### config.mk
export PLATFORM = ihp-sg13g2
export DESIGN_NAME = uart_tx_arbiter
export DESIGN_NICKNAME = d
export VERILOG_FILES = /design/src/rtl/uart_tx_arbiter.sv
export SDC_FILE = /design/constraint.sdc
export NUM_CORES = 1
export LEC_CHECK = 0
export ABC_AREA = 1
export ABC_CLOCK_PERIOD_IN_PS = 1900
export BUFFER_PORTS_ARGS = -buffer_cell sg13g2_buf_1
export CAP_MARGIN = 20
export CORE_AREA = 18 18 123 126
export DETAILED_ROUTE_END_ITERATION = 10
export DIE_AREA = 0 0 141 144
export GPL_TIMING_DRIVEN = 1
export PLACE_DENSITY = 0.72
export SYNTH_ARGS = -nofsm -noshare
export SYNTH_HDL_FRONTEND = slang
export SYNTH_SLANG_ARGS = --single-unit
### constraint.sdc
create_clock -name clk -period 1.9 [get_ports clk]
set_input_delay 0.285 -clock clk [delete_from_list [all_inputs] [get_ports clk]]
set_output_delay 0.285 -clock clk [all_outputs]
set_load 0.01 [all_outputs]
### src/rtl/uart_tx_arbiter.sv
// Round-robin scheduler sharing one UART byte transmitter among NUM_REQ one-byte holding slots.
// Optional build macro UART_ARB_TAG_EN: each grant sends a tag byte (8'hA0 | grant_id) ahead of the payload.
module uart_tx_arbiter #(
    parameter int NUM_REQ       = 4,
    parameter int START_TIMEOUT = 15
) (
    input  logic                 clk,
    input  logic                 rst_n,
    input  logic [NUM_REQ-1:0]   req_valid,
    input  logic [8*NUM_REQ-1:0] req_data,
    output logic [NUM_REQ-1:0]   req_ready,
    output logic [NUM_REQ-1:0]   done,
    output logic                 busy,
    output logic [1:0]           grant_id,
    output logic                 err_timeout,
    output logic                 tx_en,
    output logic [7:0]           tx_data,
    input  logic                 tx_finish
);

    localparam logic [1:0] S_IDLE      = 2'd0;
    localparam logic [1:0] S_LAUNCH    = 2'd1;
    localparam logic [1:0] S_WAIT_BUSY = 2'd2;
    localparam logic [1:0] S_WAIT_DONE = 2'd3;
    localparam int         CW          = $clog2(START_TIMEOUT + 1);

    logic [1:0]         state;
    logic [1:0]         ptr;
    logic [CW-1:0]      wait_cnt;
    logic [NUM_REQ-1:0] full;
    logic [7:0]         slot_data [NUM_REQ];
    logic               pick_valid;
    logic [1:0]         pick;
    logic [7:0]         pick_data;
    logic               idle_go;
    logic               clear_en;
    logic [1:0]         clear_idx;
`ifdef UART_ARB_TAG_EN
    logic               tag_phase;
    logic [7:0]         grant_data;
`endif

    function automatic int wrap_idx(input int v);
        return (v >= NUM_REQ) ? v - NUM_REQ : v;
    endfunction

    // Scan offsets from the largest down so the slot closest to the pointer wins.
    always_comb begin
        pick_valid = 1'b0;
        pick       = ptr;
        for (int k = NUM_REQ - 1; k >= 0; k--) begin
            for (int i = 0; i < NUM_REQ; i++) begin
                if (full[i] && (i == wrap_idx(int'(ptr) + k))) begin
                    pick_valid = 1'b1;
                    pick       = 2'(i);
                end
            end
        end
    end

    always_comb begin
        pick_data = 8'h00;
        for (int i = 0; i < NUM_REQ; i++) begin
            if (pick == 2'(i)) begin
                pick_data = slot_data[i];
            end
        end
    end

    assign idle_go = (state == S_IDLE) && pick_valid && tx_finish;

`ifdef UART_ARB_TAG_EN
    always_comb begin
        grant_data = 8'h00;
        for (int i = 0; i < NUM_REQ; i++) begin
            if (grant_id == 2'(i)) begin
                grant_data = slot_data[i];
            end
        end
    end

    // The slot is only released once its payload, not the tag, is handed over.
    assign clear_en  = (state == S_WAIT_DONE) && tx_finish && tag_phase;
    assign clear_idx = grant_id;
`else
    assign clear_en  = idle_go;
    assign clear_idx = pick;
`endif

    always_ff @(posedge clk or negedge rst_n) begin
        if (!rst_n) begin
            full <= '0;
            for (int i = 0; i < NUM_REQ; i++) begin
                slot_data[i] <= 8'h00;
            end
        end else begin
            for (int i = 0; i < NUM_REQ; i++) begin
                if (clear_en && (clear_idx == 2'(i))) begin
                    full[i] <= 1'b0;
                end else if (req_valid[i] && !full[i]) begin
                    full[i]      <= 1'b1;
                    slot_data[i] <= req_data[8*i +: 8];
                end
            end
        end
    end

    always_ff @(posedge clk or negedge rst_n) begin
        if (!rst_n) begin
            state       <= S_IDLE;
            ptr         <= 2'd0;
            wait_cnt    <= '0;
            grant_id    <= 2'd0;
            tx_data     <= 8'h00;
            done        <= '0;
            err_timeout <= 1'b0;
`ifdef UART_ARB_TAG_EN
            tag_phase   <= 1'b0;
`endif
        end else begin
            done        <= '0;
            err_timeout <= 1'b0;
            case (state)
                S_IDLE: begin
                    if (idle_go) begin
                        grant_id <= pick;
`ifdef UART_ARB_TAG_EN
                        tx_data   <= 8'hA0 | {6'b0, pick};
                        tag_phase <= 1'b1;
`else
                        tx_data   <= pick_data;
`endif
                        state    <= S_LAUNCH;
                    end
                end
                S_LAUNCH: begin
                    wait_cnt <= '0;
                    state    <= S_WAIT_BUSY;
                end
                S_WAIT_BUSY: begin
                    // A transmitter that never leaves idle gets the same byte again.
                    if (!tx_finish) begin
                        state <= S_WAIT_DONE;
                    end else if (wait_cnt == CW'(START_TIMEOUT - 1)) begin
                        err_timeout <= 1'b1;
                        state       <= S_LAUNCH;
                    end else begin
                        wait_cnt <= wait_cnt + CW'(1);
                    end
                end
                S_WAIT_DONE: begin
                    if (tx_finish) begin
`ifdef UART_ARB_TAG_EN
                        if (tag_phase) begin
                            tx_data   <= grant_data;
                            tag_phase <= 1'b0;
                            state     <= S_LAUNCH;
                        end else begin
`else
                        begin
`endif
                            for (int i = 0; i < NUM_REQ; i++) begin
                                done[i] <= (grant_id == 2'(i));
                            end
                            ptr   <= (grant_id == 2'(NUM_REQ - 1)) ? 2'd0 : grant_id + 2'd1;
                            state <= S_IDLE;
                        end
                    end
                end
                default: state <= S_IDLE;
            endcase
        end
    end

    assign req_ready = ~full;
    assign tx_en     = (state == S_LAUNCH);
    assign busy      = (state != S_IDLE);

endmodule
Word level (Yosys, flattened, before mapping)
Index checks and enable logic that the tools add are counted.
- eq/ne operators: 27
- multiplexer cells: 62
- add/subtract/negate cells: 9
- bitwise gates (word level): 5
- $lt $le $gt $ge: 4
- reductions and logical operators: 51
- operators with widths (cell ; number):
    == test 3 x 32 -> 1 bit (first input constant) ; 8
    == test 2 x 32 -> 1 bit (first input constant) ; 4
    zero test 32 bit ; 4
    2-to-1 mux 32 bit ; 4
    2-to-1 mux 2 bit ; 21
    2-to-1 mux 8 bit ; 4
    2-to-1 mux 1 bit ; 27
    logical AND 1 bit ; 26
    2-to-1 mux 4 bit ; 4
    == test 2 bit (second input constant) ; 6
    AND reduction 2 bit ; 6
    nonzero test 2 bit ; 6
    subtractor 3 x 3 -> 4 bit (second input constant) ; 3
    >= comparator 3 bit (second input constant) ; 3
    inequality test 2 bit (second input constant) ; 4
    one-hot mux 2 bit (4 select lines) ; 1
    one-hot mux 4 bit (2 select lines) ; 1
    adder 2 x 2 -> 3 bit (second input constant) ; 2
    == test 2 x 1 -> 1 bit (second input constant) ; 3
    zero test 2 bit ; 3
    AND reduction 3 bit ; 2
    adder 4 x 1 -> 4 bit (second input constant) ; 1
    == test 4 bit (second input constant) ; 1
    zero test 1 bit ; 4
    7 further kinds ; 10
- word-level logic and storage cells: 173
- input bits: 39
- register bits after elaboration: 59

Longest topological paths before layout
Gate-level depths: netlist of run 1.
- depth in word-level cells: 26
- mapped depth: 19

Least setup slack after synthesis of run 1
OpenSTA, ideal clock, no wires.
- path type: reg-to-reg
- start point: register ptr[1]
- end point: register tx_data[1]
- arrival time: 1338 ps
- period minus slack after synthesis: 1458 ps
- stages on the path, launching flop included: 20
- path slack: 442 ps
- buffers on the path: 0
- library setup time: 120 ps
- data required time: 1780 ps
- cells stage by stage: dfrbpq_1 nand2_2 inv_2 a21oi_1 nand2_2 nand2_2 nand2_2 nand2_2 nand2_2 nand2_2 nand2_2 nand2_2 nand2_2 nand2_2 nand2_2 nand2_2 nor2_2 nand2_1 nor2b_1 nor2b_1
- longest elaborated chain between the ends: 26
- elaborated cells between the ends (all ways): 90
- classes of those cells: add/sub (7); order compare (4); eq/ne (15); mux (40); reduce/logical (24)
- RTL lines (what ; line ; source):
    from (decl) ; 28 ; logic [1:0] ptr;
    from (signal assigned) ; 165 ; ptr <= (grant_id == 2'(NUM_REQ - 1)) ? 2'd0 : grant_id + 2'd1;
    adder 2 x 2 -> 3 bit ; 53 ; if (full[i] && (i == wrap_idx(int'(ptr) + k))) begin
    subtractor 3 x 3 -> 4 bit / >= comparator 3 bit (equally long branches) ; 44 ; return (v >= NUM_REQ) ? v - NUM_REQ : v;
    2-to-1 mux 32 bit ; 44 ;
    zero test 32 bit ; 53 ;
    logical AND 1 bit ; 53 ;
    2-to-1 mux 2 bit (16 in a row) ; 53 ;
    zero test 2 bit ; 64 ; if (pick == 2'(i)) begin
    2-to-1 mux 8 bit (4 in a row) ; 64 ;
    to (signal assigned) ; 131 ; tx_data <= pick_data;
    to (decl) ; 17 ; output logic [7:0] tx_data,
Several ways; a longest one is shown, not always the timed one.
A chain may end at the register's enable or synchronous reset.

Worst setup path after layout of run 1
- start point: register ptr[0]
- end point: register tx_data[4]
Same word-level chain as after synthesis.

==> impl_metrics.json, run 1 <==
{
  "status": "complete, but fails checks",
  "violations": "fanout limit",
  "ant_nets": 0,
  "grt_pass1_vias": 2522,
  "max_stage_delay_ns": 0.26,
  "dieArea_um2": 20300,
  "criticalPathCategory": "reg2reg",
  "antenna_found_initial": 0,
  "insertion_delay_ns": 0.33,
  "arrival_ns": 1.94,
  "rsz0062_at_grt": "false",
  "clockBufferDepth": 2,
  "setup_viol": 0,
  "fmax_mhz": 577,
  "gp_congestion": 0.497,
  "yosysUniqueCellTypes": 25,
  "setup_ws_ns": 0.166,
  "via_count": 2317,
  "row_count": 28,
  "maxSlewViolCount": 0,
  "syn-mean-instance-area_um2": 16.7,
  "use_metal3": 0.111,
  "wirelength_um": 9950,
  "power.density_nw_per_um2": 888,
  "routed_via_density": 5.65,
  "synthCells": 316,
  "relSlewSlack": 0.862,
  "clk_pin_slew_ns": 0.03,
  "wire_per_inst_um": 24.3,
  "grt_max_degree": 17,
  "tap_cells": 0,
  "grtUsagemetal2": 0.179,
  "sequentialPowerShare": 0.485,
  "cp.required_ns": 2.11,
  "crit_path_max_fanout": 6,
  "pin_count": 60,
  "path_cells": "nand2_2 -> inv_2 -> a21oi_1 -> nand2_2 -> nand2_2 -> nand2_2 -> nand2_2 -> nand2_2 -> nand2_2 -> nand2_2 -> nand2_2 -> nand2_2 -> nand2_2 -> nand2_2 -> nand2_2 -> nor2_2 -> nand2_1 -> nor2b_1 -> nor2b_1",
  "ys_seq_area_frac": 0.548,
  "yosysTopAreaCell": "dfrbpq_1",
  "fin_util": 0.562,
  "post-place-ws_ns": 0.154,
  "nets": 446,
  "drt_iter0_drc": 136,
  "maxCapViolations": 0,
  "dp_hpwl_um": 7990,
  "gr-usage-metal4": 0.00245,
  "antenna_cells": 0,
  "cts_setup_buffers": 0,
  "clock-root-buffer": "buf_4",
  "crit_path_start_kind": "register",
  "grt-busiest-layer": "Metal2",
  "synth_top_area_share": 0.548,
  "p_int_uw": 3840,
  "grt_pass1_wl_um": 15900,
  "drive_gt1_frac": 0.107,
  "coreArea_um2": 11100,
  "setup_tns_ns": 0,
  "tritoncts": "built",
  "area_growth_syn_to_layout_pct": 18.1,
  "cts_hold_buf": 0,
  "irDropWorstVdd_v": 0.00730,
  "ys.flop_type": "dfrbpq_1",
  "crit_path_top_delay_cell": "dfrbpq_1",
  "ys_ff_latch": 59,
  "io_buffers": 59,
  "die_x_um": 141,
  "synth_fp_nets": 355,
  "grt_usage": 0.0713,
  "drv_fanout": 1,
  "whs_ns": 0.128,
  "combPwrFrac": 0.336,
  "p_switching_uw": 1680,
  "cts-buffers-inserted": 17,
  "drcViolationCount": 0,
  "die_h_um": 144,
  "grt_overflow_total": 0,
  "syn-cell-area_um2": 5270,
  "cpMostUsedCell": "nand2_2",
  "clkPwrFrac": 0.179,
  "final_hold_viol_count": 0,
  "fin_crit_sh": 0.912,
  "leakage_uw": 0.333,
  "p_sw_frac": 0.304,
  "cts.sinks": 59,
  "end_kind": "register",
  "ys.warnings.count": 1,
  "yosys-top-cells-area": "dfrbpq_1 (55%), mux2_1 (9.3%), nand2_1 (6.7%), nor2_1 (5.4%), inv_1 (3.4%)",
  "hp-class": "in2reg",
  "fin_skew_ns": 0.00571,
  "drt_pre_antenna_iters": 4,
  "min_period_ns": 1.73,
  "cts_max_level": 4,
  "initial_core_util": 0.476,
  "tightest_slew_ns": 0.346
}
flip-flops by register name, summed over array words and instances, names as in the netlist:
name         count
full             4
wait_cnt         4
done             4
grant_id         2
slot_data       32
state            2
ptr              2
tx_data          8
err_timeout      1
cell type report:
cell class | instances | area [µm²]
Fill cell | 639 | 4850
Sequential cell | 59 | 2890
Multi-Input combinational cell | 214 | 2130
Timing Repair Buffer | 79 | 579
Clock buffer | 17 | 392
Inverter | 36 | 205
Clock inverter | 5 | 27.2
stage by stage:
step / total power (µW) / instance area, µm² / cells
6_report: 5520 / 6220 / 410
4_1_cts: 5540 / 6210 / 410
5_1_grt: 5890 / 6220 / 410
3_3_place_gp: 4480 / 5800 / 388
3_5_place_dp: 4540 / 5800 / 388
2_1_floorplan: 3970 / 5270 / 316
path summary, 6_finish.rpt:
path	cells past startpoint	startpoint	end	slack, ns
setup / recovery	19	ptr[0]	tx_data[4]	0.17
hold / removal	3	req_data[24]	slot_data[0]	0.13
setup reg to reg	19	ptr[0]	tx_data[4]	0.17
hold reg to reg	1	grant_id[1]	done[0]	0.29
max in group asynchronous	3	rst_n	slot_data[15]	1.12
min in group asynchronous	1	rst_n	slot_data[9]	0.27
layer usage:
layer,wire length (µm),up-vias
Metal5,0,-
Metal4,202,0
Metal3,4190,28
Metal2,5560,1017
Metal1,-,1272
Yosys cell counts (3+ instances only):
cell type,number
nand2_2,16
o21ai_1,7
mux2_1,27
nor2b_1,14
nand2_1,49
nand3_1,10
nand4_1,14
nor3_1,5
inv_1,33
a221oi_1,3
a21oi_1,14
dfrbpq_1,59
nand2b_1,5
buf_1,6
nor2_1,39
cells by family (layout without fill, tap and decap cells):
family	after synthesis	after routing	synth area share
flip-flops	59	59	0.548
buffers and inverters	43	137	0.0489
AO/OA/AOI/OAI	26	26	0.0485
AND/OR/NAND/NOR	161	161	0.261
multiplexers	27	27	0.0929
critical path: cells and delay by family, from the launching register on:
family                 cells  cell delay [ns]
buffers and inverters      1             0.07
flip-flops                 1             0.26
AND/OR/NAND/NOR           17             1.18
AO/OA/AOI/OAI              1             0.10
what timing repair did:
item | CTS | global route
setup endpoints to repair | 0 | 4
gates resized for setup | 0 | 3
hold endpoints to repair | 0 | 0
power groups by stage:
stage / clock (µW) / sequential [µW] / combinational (µW)
floorplan: 0 / 2630 / 1340
global placement: 0 / 2690 / 1790
detailed placement: 0 / 2700 / 1840
CTS: 1000 / 2680 / 1850
global route: 1070 / 2730 / 2090
finish: 988 / 2680 / 1860
layout by cell type (no fill, tap or decap):
master     n
nor2b_1   14
nand3_1   10
and3_1     1
nand2_2   16
a221oi_1   3
nor2_2     2
o21ai_1    7
a21oi_1   13
nand2_1   49
buf_4      1
inv_2      2
nor4_1     2
dfrbpq_1  58
inv_1     38
buf_2      3
nand2b_1   5
buf_8     16
mux2_1    27
dfrbpq_2   1
nor3_1     5
nand4_1   14
buf_1     76
nor3_2     1
a21oi_2    1
nand3b_1   1
nor2_1    39
inv_4      1
a22oi_1    2
and2_1     2
(Power assumes the default switching activity.)
==> inputs of run 2 (changes only) <==
- CORE_AREA: 18 18 123 126 -> 18 18 165 168
- CTS_BUF_LIST: not set -> sg13g2_buf_8
- DIE_AREA: 0 0 141 144 -> 0 0 183 186
- PLACE_DENSITY: 0.72 -> not set
==> run 2 against run 1 <==
Compared with the run above:
- final cell count unchanged
- critical path depth unchanged
- final area up 0.15%
- core utilization down 27 points
- critical endpoint is now tx_data[1]
- largest power group unchanged
- the run still ends with fanout limit unresolved
- first-iteration DRC count down 37%
- flip-flop and latch count unchanged
==> impl_metrics.json, run 2 (same netlist as run 1, synthesis figures left out) <==
{
  "nets": 446,
  "maxSlewViolCount": 0,
  "crit_path_max_fanout": 8,
  "path_cells": "nand2_2 -> inv_2 -> a21oi_1 -> nand2_2 -> nand2_2 -> nand2_2 -> nand2_2 -> nand2_2 -> nand2_2 -> nand2_2 -> nand2_2 -> nand2_2 -> nand2_2 -> nand2_2 -> nand2_2 -> nor2_2 -> nand2_1 -> nor2b_1 -> nor2b_1",
  "grt_pass1_vias": 2556,
  "setup_viol": 0,
  "tritoncts": "built",
  "relSlewSlack": 0.856,
  "drcViolationCount": 0,
  "hold_start": "req_data[30]",
  "row_count": 39,
  "wire_per_inst_um": 27.1,
  "setup_tns_ns": 0,
  "cpMostUsedCell": "nand2_2",
  "drv_fanout": 1,
  "r2r-start": "ptr[1]",
  "drive_gt1_frac": 0.110,
  "io_buffers": 59,
  "grtUsagemetal2": 0.120,
  "largest_reg_flops": 32,
  "ant_nets": 0,
  "combPwrFrac": 0.335,
  "irDropWorstVdd_v": 0.0107,
  "leakage_uw": 0.987,
  "cts_max_level": 4,
  "end_kind": "register",
  "p_sw_frac": 0.307,
  "routed_via_density": 5.81,
  "crit_path_top_delay_cell": "dfrbpq_2",
  "cts_hold_buf": 0,
  "grt_overflow_total": 0,
  "p_switching_uw": 1710,
  "rsz0062_at_grt": "false",
  "gr-usage-metal4": 0,
  "fin_skew_ns": 0.00312,
  "tightest_slew_ns": 0.360,
  "antenna_found_initial": 0,
  "final_cell_mix": "buf_1 (77), dfrbpq_1 (57), nand2_1 (49)",
  "insertion_delay_ns": 0.22,
  "coreArea_um2": 21600,
  "mostFrequentLayoutCell": "buf_1",
  "top_register": "slot_data",
  "via_count": 2384,
  "maxCapViolations": 0,
  "clk_pin_slew_ns": 0.03,
  "place_area_um2": 5790,
  "dp_hpwl_um": 9000,
  "pin_count": 60,
  "cp.required_ns": 2.00,
  "clkPwrFrac": 0.183,
  "criticalPathCategory": "reg2reg",
  "final_hold_viol_count": 0,
  "p_int_uw": 3860,
  "regArea_um2": 2890,
  "fin_util": 0.289,
  "post-place-ws_ns": 0.140,
  "gp_congestion": 0.508,
  "clockBufferDepth": 2,
  "grt-busiest-layer": "Metal2",
  "place_inst": 387,
  "grt_max_degree": 17,
  "wirelength_um": 11100,
  "sequentialPowerShare": 0.482,
  "fmax_mhz": 586,
  "max_stage_delay_ns": 0.23,
  "use_metal3": 0.0714,
  "fin_crit_sh": 0.898,
  "clock-root-buffer": "buf_8",
  "multi_input_area_um2": 2130,
  "grt_usage": 0.0462,
  "die_h_um": 186,
  "crit_path_start_kind": "register",
  "final_cells": 410,
  "tap_cells": 0,
  "arrival_ns": 1.80,
  "violations": "fanout limit",
  "drt_pre_antenna_iters": 4,
  "min_period_ns": 1.71,
  "power.density_nw_per_um2": 894,
  "die_x_um": 183,
  "nFillCells": 1459,
  "initial_core_util": 0.244,
  "reg_top3": "slot_data x32, tx_data x8",
  "critPathLaunch": "ptr[1]",
  "area_growth_syn_to_layout_pct": 18.2,
  "dieArea_um2": 34000,
  "setup_ws_ns": 0.195,
  "grt_pass1_wl_um": 17100,
  "cts-buffers-inserted": 17,
  "fin_area_um2": 6230,
  "drt_iter0_drc": 86,
  "hp-class": "in2reg",
  "status": "complete, but fails checks",
  "cts.sinks": 59,
  "antenna_cells": 0
}
[run 2: stage by stage]
stage	power [µW]	hold slack [ns]
2_1_floorplan	3970	0.269
3_3_place_gp	4490	0.272
3_5_place_dp	4540	0.271
4_1_cts	5570	0.235
5_1_grt	5920	0.234
6_report	5570	0.249
[run 2: path summary, 6_finish.rpt]
kind,to,slack [ns],depth (start not counted)
max,tx_data[1],0.19,19
min,slot_data[6],0.25,3
max reg2reg,tx_data[1],0.19,19
min reg2reg,done[0],0.28,1
max in group asynchronous,done[1],1.05,3
min in group asynchronous,full[0],0.36,1
[run 2: final cells by class]
class	count	area share
repair buffers	79	0.0926
inverters	36	0.0332
clock buffers	17	0.0643
flip-flops and latches	59	0.464
multi-input cells	214	0.341
clock inverters	5	0.00437
[run 2: timing repair]
| item | CTS | global route |
|---|---|---|
| hold endpoints to repair | 0 | 0 |
| gates resized for setup | 0 | 5 |
| setup buffers | 0 | 1 |
| endpoints found under the setup margin | 0 | 10 |
[run 2: power groups by stage]
stage          Sequential [µW]  Combinational [µW]  Clock [µW]
2_1_floorplan             2630                1340           0
3_3_place_gp              2690                1800           0
3_5_place_dp              2700                1840           0
4_1_cts                   2680                1850        1030
5_1_grt                   2730                2110        1080
6_report                  2690                1870        1020
[run 2: per-layer routing]
metal	vias up	part of all wire	routed length, µm
Metal1	1275	-	-
Metal2	1049	0.57	6290
Metal3	60	0.42	4670
Metal4	0	0.015	166
Metal5	-	0	0
[run 2: worst max-delay path, delay by kind of cell, from the launching register on]
kind	cells	cell delay [ns]
compound gates	1	0.11
simple gates	17	1.16
buf+inv	1	0.06
flops	1	0.23
==> inputs of run 3 (changes only) <==
- ABC_CLOCK_PERIOD_IN_PS: 1900 -> 2200
- clock period: 1.9 -> 2.2 ns (I/O delays scaled with it)
==> run 3 against run 2 <==
Compared with the run above:
- the run still ends with fanout limit unresolved
- critical path depth is 7 lower
- global-route usage hardly changed
- final cell count down 0.49%
- critical path type unchanged
- critical endpoint is now tx_data[6]
- first-iteration DRC count did not move
- highest routed layer unchanged
==> impl_metrics.json, run 3 (same netlist as run 1, synthesis figures left out) <==
{
  "combPwrFrac": 0.329,
  "p_int_uw": 3310,
  "setup_tns_ns": 0,
  "ant_nets": 0,
  "violations": "fanout limit",
  "power.density_nw_per_um2": 766,
  "fin_skew_ns": 0.00636,
  "cts_hold_buf": 0,
  "setup_viol": 0,
  "drt_pre_antenna_iters": 4,
  "grt_usage": 0.0461,
  "insertion_delay_ns": 0.22,
  "p_sw_frac": 0.303,
  "maxSlewViolCount": 0,
  "relSlewSlack": 0.856,
  "grt_max_degree": 17,
  "routed_via_density": 5.70,
  "tap_cells": 0,
  "ctsResizeCount": 0,
  "clock-root-buffer": "buf_8",
  "end_kind": "register",
  "initial_core_util": 0.244,
  "irDropWorstVdd_v": 0.0112,
  "clockBufferDepth": 2,
  "rsz0062_at_grt": "false",
  "grt_pass1_wl_um": 17000,
  "final_hold_viol_count": 0,
  "hp-class": "reg2reg",
  "area_growth_syn_to_layout_pct": 17.8,
  "p_switching_uw": 1440,
  "critPathTopFamily": "simple AND/OR/NAND/NOR gates",
  "nets": 444,
  "row_count": 39,
  "drt_iter0_drc": 86,
  "clkPwrFrac": 0.184,
  "worst-path-buf-inv": 2,
  "path_cells": "inv_2 -> nor2_1 -> nand2_1 -> and2_1 -> a21oi_1 -> inv_1 -> a21oi_1 -> nand2_1 -> nor2b_1 -> nand2_1 -> nor2_1 -> nor2_1",
  "crit_path_max_fanout": 7,
  "drive_gt1_frac": 0.100,
  "gp_congestion": 0.506,
  "cts-buffers-inserted": 17,
  "drcViolationCount": 0,
  "dieArea_um2": 34000,
  "wirelength_um": 10900,
  "final_cells": 408,
  "grt_overflow_total": 0,
  "top_register": "slot_data",
  "status": "complete, but fails checks",
  "cts.sinks": 59,
  "sequentialPowerShare": 0.488,
  "die_h_um": 186,
  "fmax_mhz": 525,
  "whs_ns": 0.278,
  "leakage_uw": 0.993,
  "coreArea_um2": 21600,
  "tritoncts": "built",
  "drt-metal2-wl_um": 5860,
  "antenna_cells": 0,
  "io_buffers": 59,
  "mostFrequentLayoutCell": "buf_1",
  "pin_count": 60,
  "drv_fanout": 1,
  "clk_pin_slew_ns": 0.03,
  "crit_path_start_kind": "register",
  "crit_path_top_delay_cell": "dfrbpq_1",
  "min_period_ns": 1.90,
  "antenna_found_initial": 0,
  "tightest_slew_ns": 0.360,
  "grt_pass1_vias": 2572,
  "place_inst": 386,
  "metal3_length_um": 4850,
  "largest_reg_flops": 32,
  "fin_crit_sh": 0.865,
  "fin_util": 0.288,
  "via_count": 2326,
  "reg_top3": "slot_data x32, tx_data x8",
  "cp.required_ns": 2.30,
  "die_x_um": 183,
  "highest_layer": "Metal4",
  "max_stage_delay_ns": 0.25,
  "nFillCells": 1452,
  "cts_setup_buffers": 0,
  "routed-wl-metal4_um": 149,
  "maxCapViolations": 0,
  "arrival_ns": 2.00,
  "dp_hpwl_um": 8940,
  "wire_per_inst_um": 26.6,
  "cts_max_level": 4,
  "criticalPathCategory": "reg2reg",
  "final_cell_mix": "buf_1 (75), dfrbpq_1 (59), nand2_1 (49)"
}
==> run 3: changes by cell type in the layout (fill, tap and decap cells not counted), sizes merged <==
cell,before,now
buf,96,94
==> run 3: per-layer routing <==
metal,GRT usage,vias to the layer above
Metal4,0,0
Metal3,0.0766,25
Metal1,-,1269
Metal5,0,-
Metal2,0.112,1032
==> run 3: layout make-up <==
type / instances / area (µm²) / area share
Inverter: 36 / 205 / 0.0330
Clock inverter: 5 / 27.2 / 0.00438
Clock buffer: 17 / 401 / 0.0646
Multi-Input combinational cell: 214 / 2120 / 0.342
Sequential cell: 59 / 2890 / 0.466
Timing Repair Buffer: 77 / 562 / 0.0906
==> run 3: path summary, 6_finish.rpt <==
| check | start | to | slack (ns) | depth (start not counted) |
|---|---|---|---|---|
| worst max-delay path | ptr[0] | tx_data[6] | 0.30 | 12 |
| worst min-delay path | grant_id[1] | done[0] | 0.28 | 1 |
| worst max register to register | ptr[0] | tx_data[6] | 0.30 | 12 |
| worst min register to register | grant_id[1] | done[0] | 0.28 | 1 |
| max in group asynchronous | rst_n | ptr[1] | 1.31 | 3 |
| min in group asynchronous | rst_n | slot_data[4] | 0.40 | 1 |
==> run 3: per-stage QoR <==
step                      worst slack, ns  total power [µW]  instance area [µm²]
after floorplan                     0.742              3430                 5270
after global placement              0.456              3870                 5780
after detailed placement            0.344              3900                 5780
after CTS                           0.336              4800                 6210
after global routing               0.0520              5080                 6210
final                               0.296              4760                 6210
==> run 3: power groups by stage <==
stage                     Sequential (µW)  Clock [µW]  Combinational (µW)
after floorplan                      2270           0                1160
after detailed placement             2340           0                1570
after CTS                            2330         893                1580
after global placement               2330           0                1540
final                                2320         873                1560
after global routing                 2360         938                1770
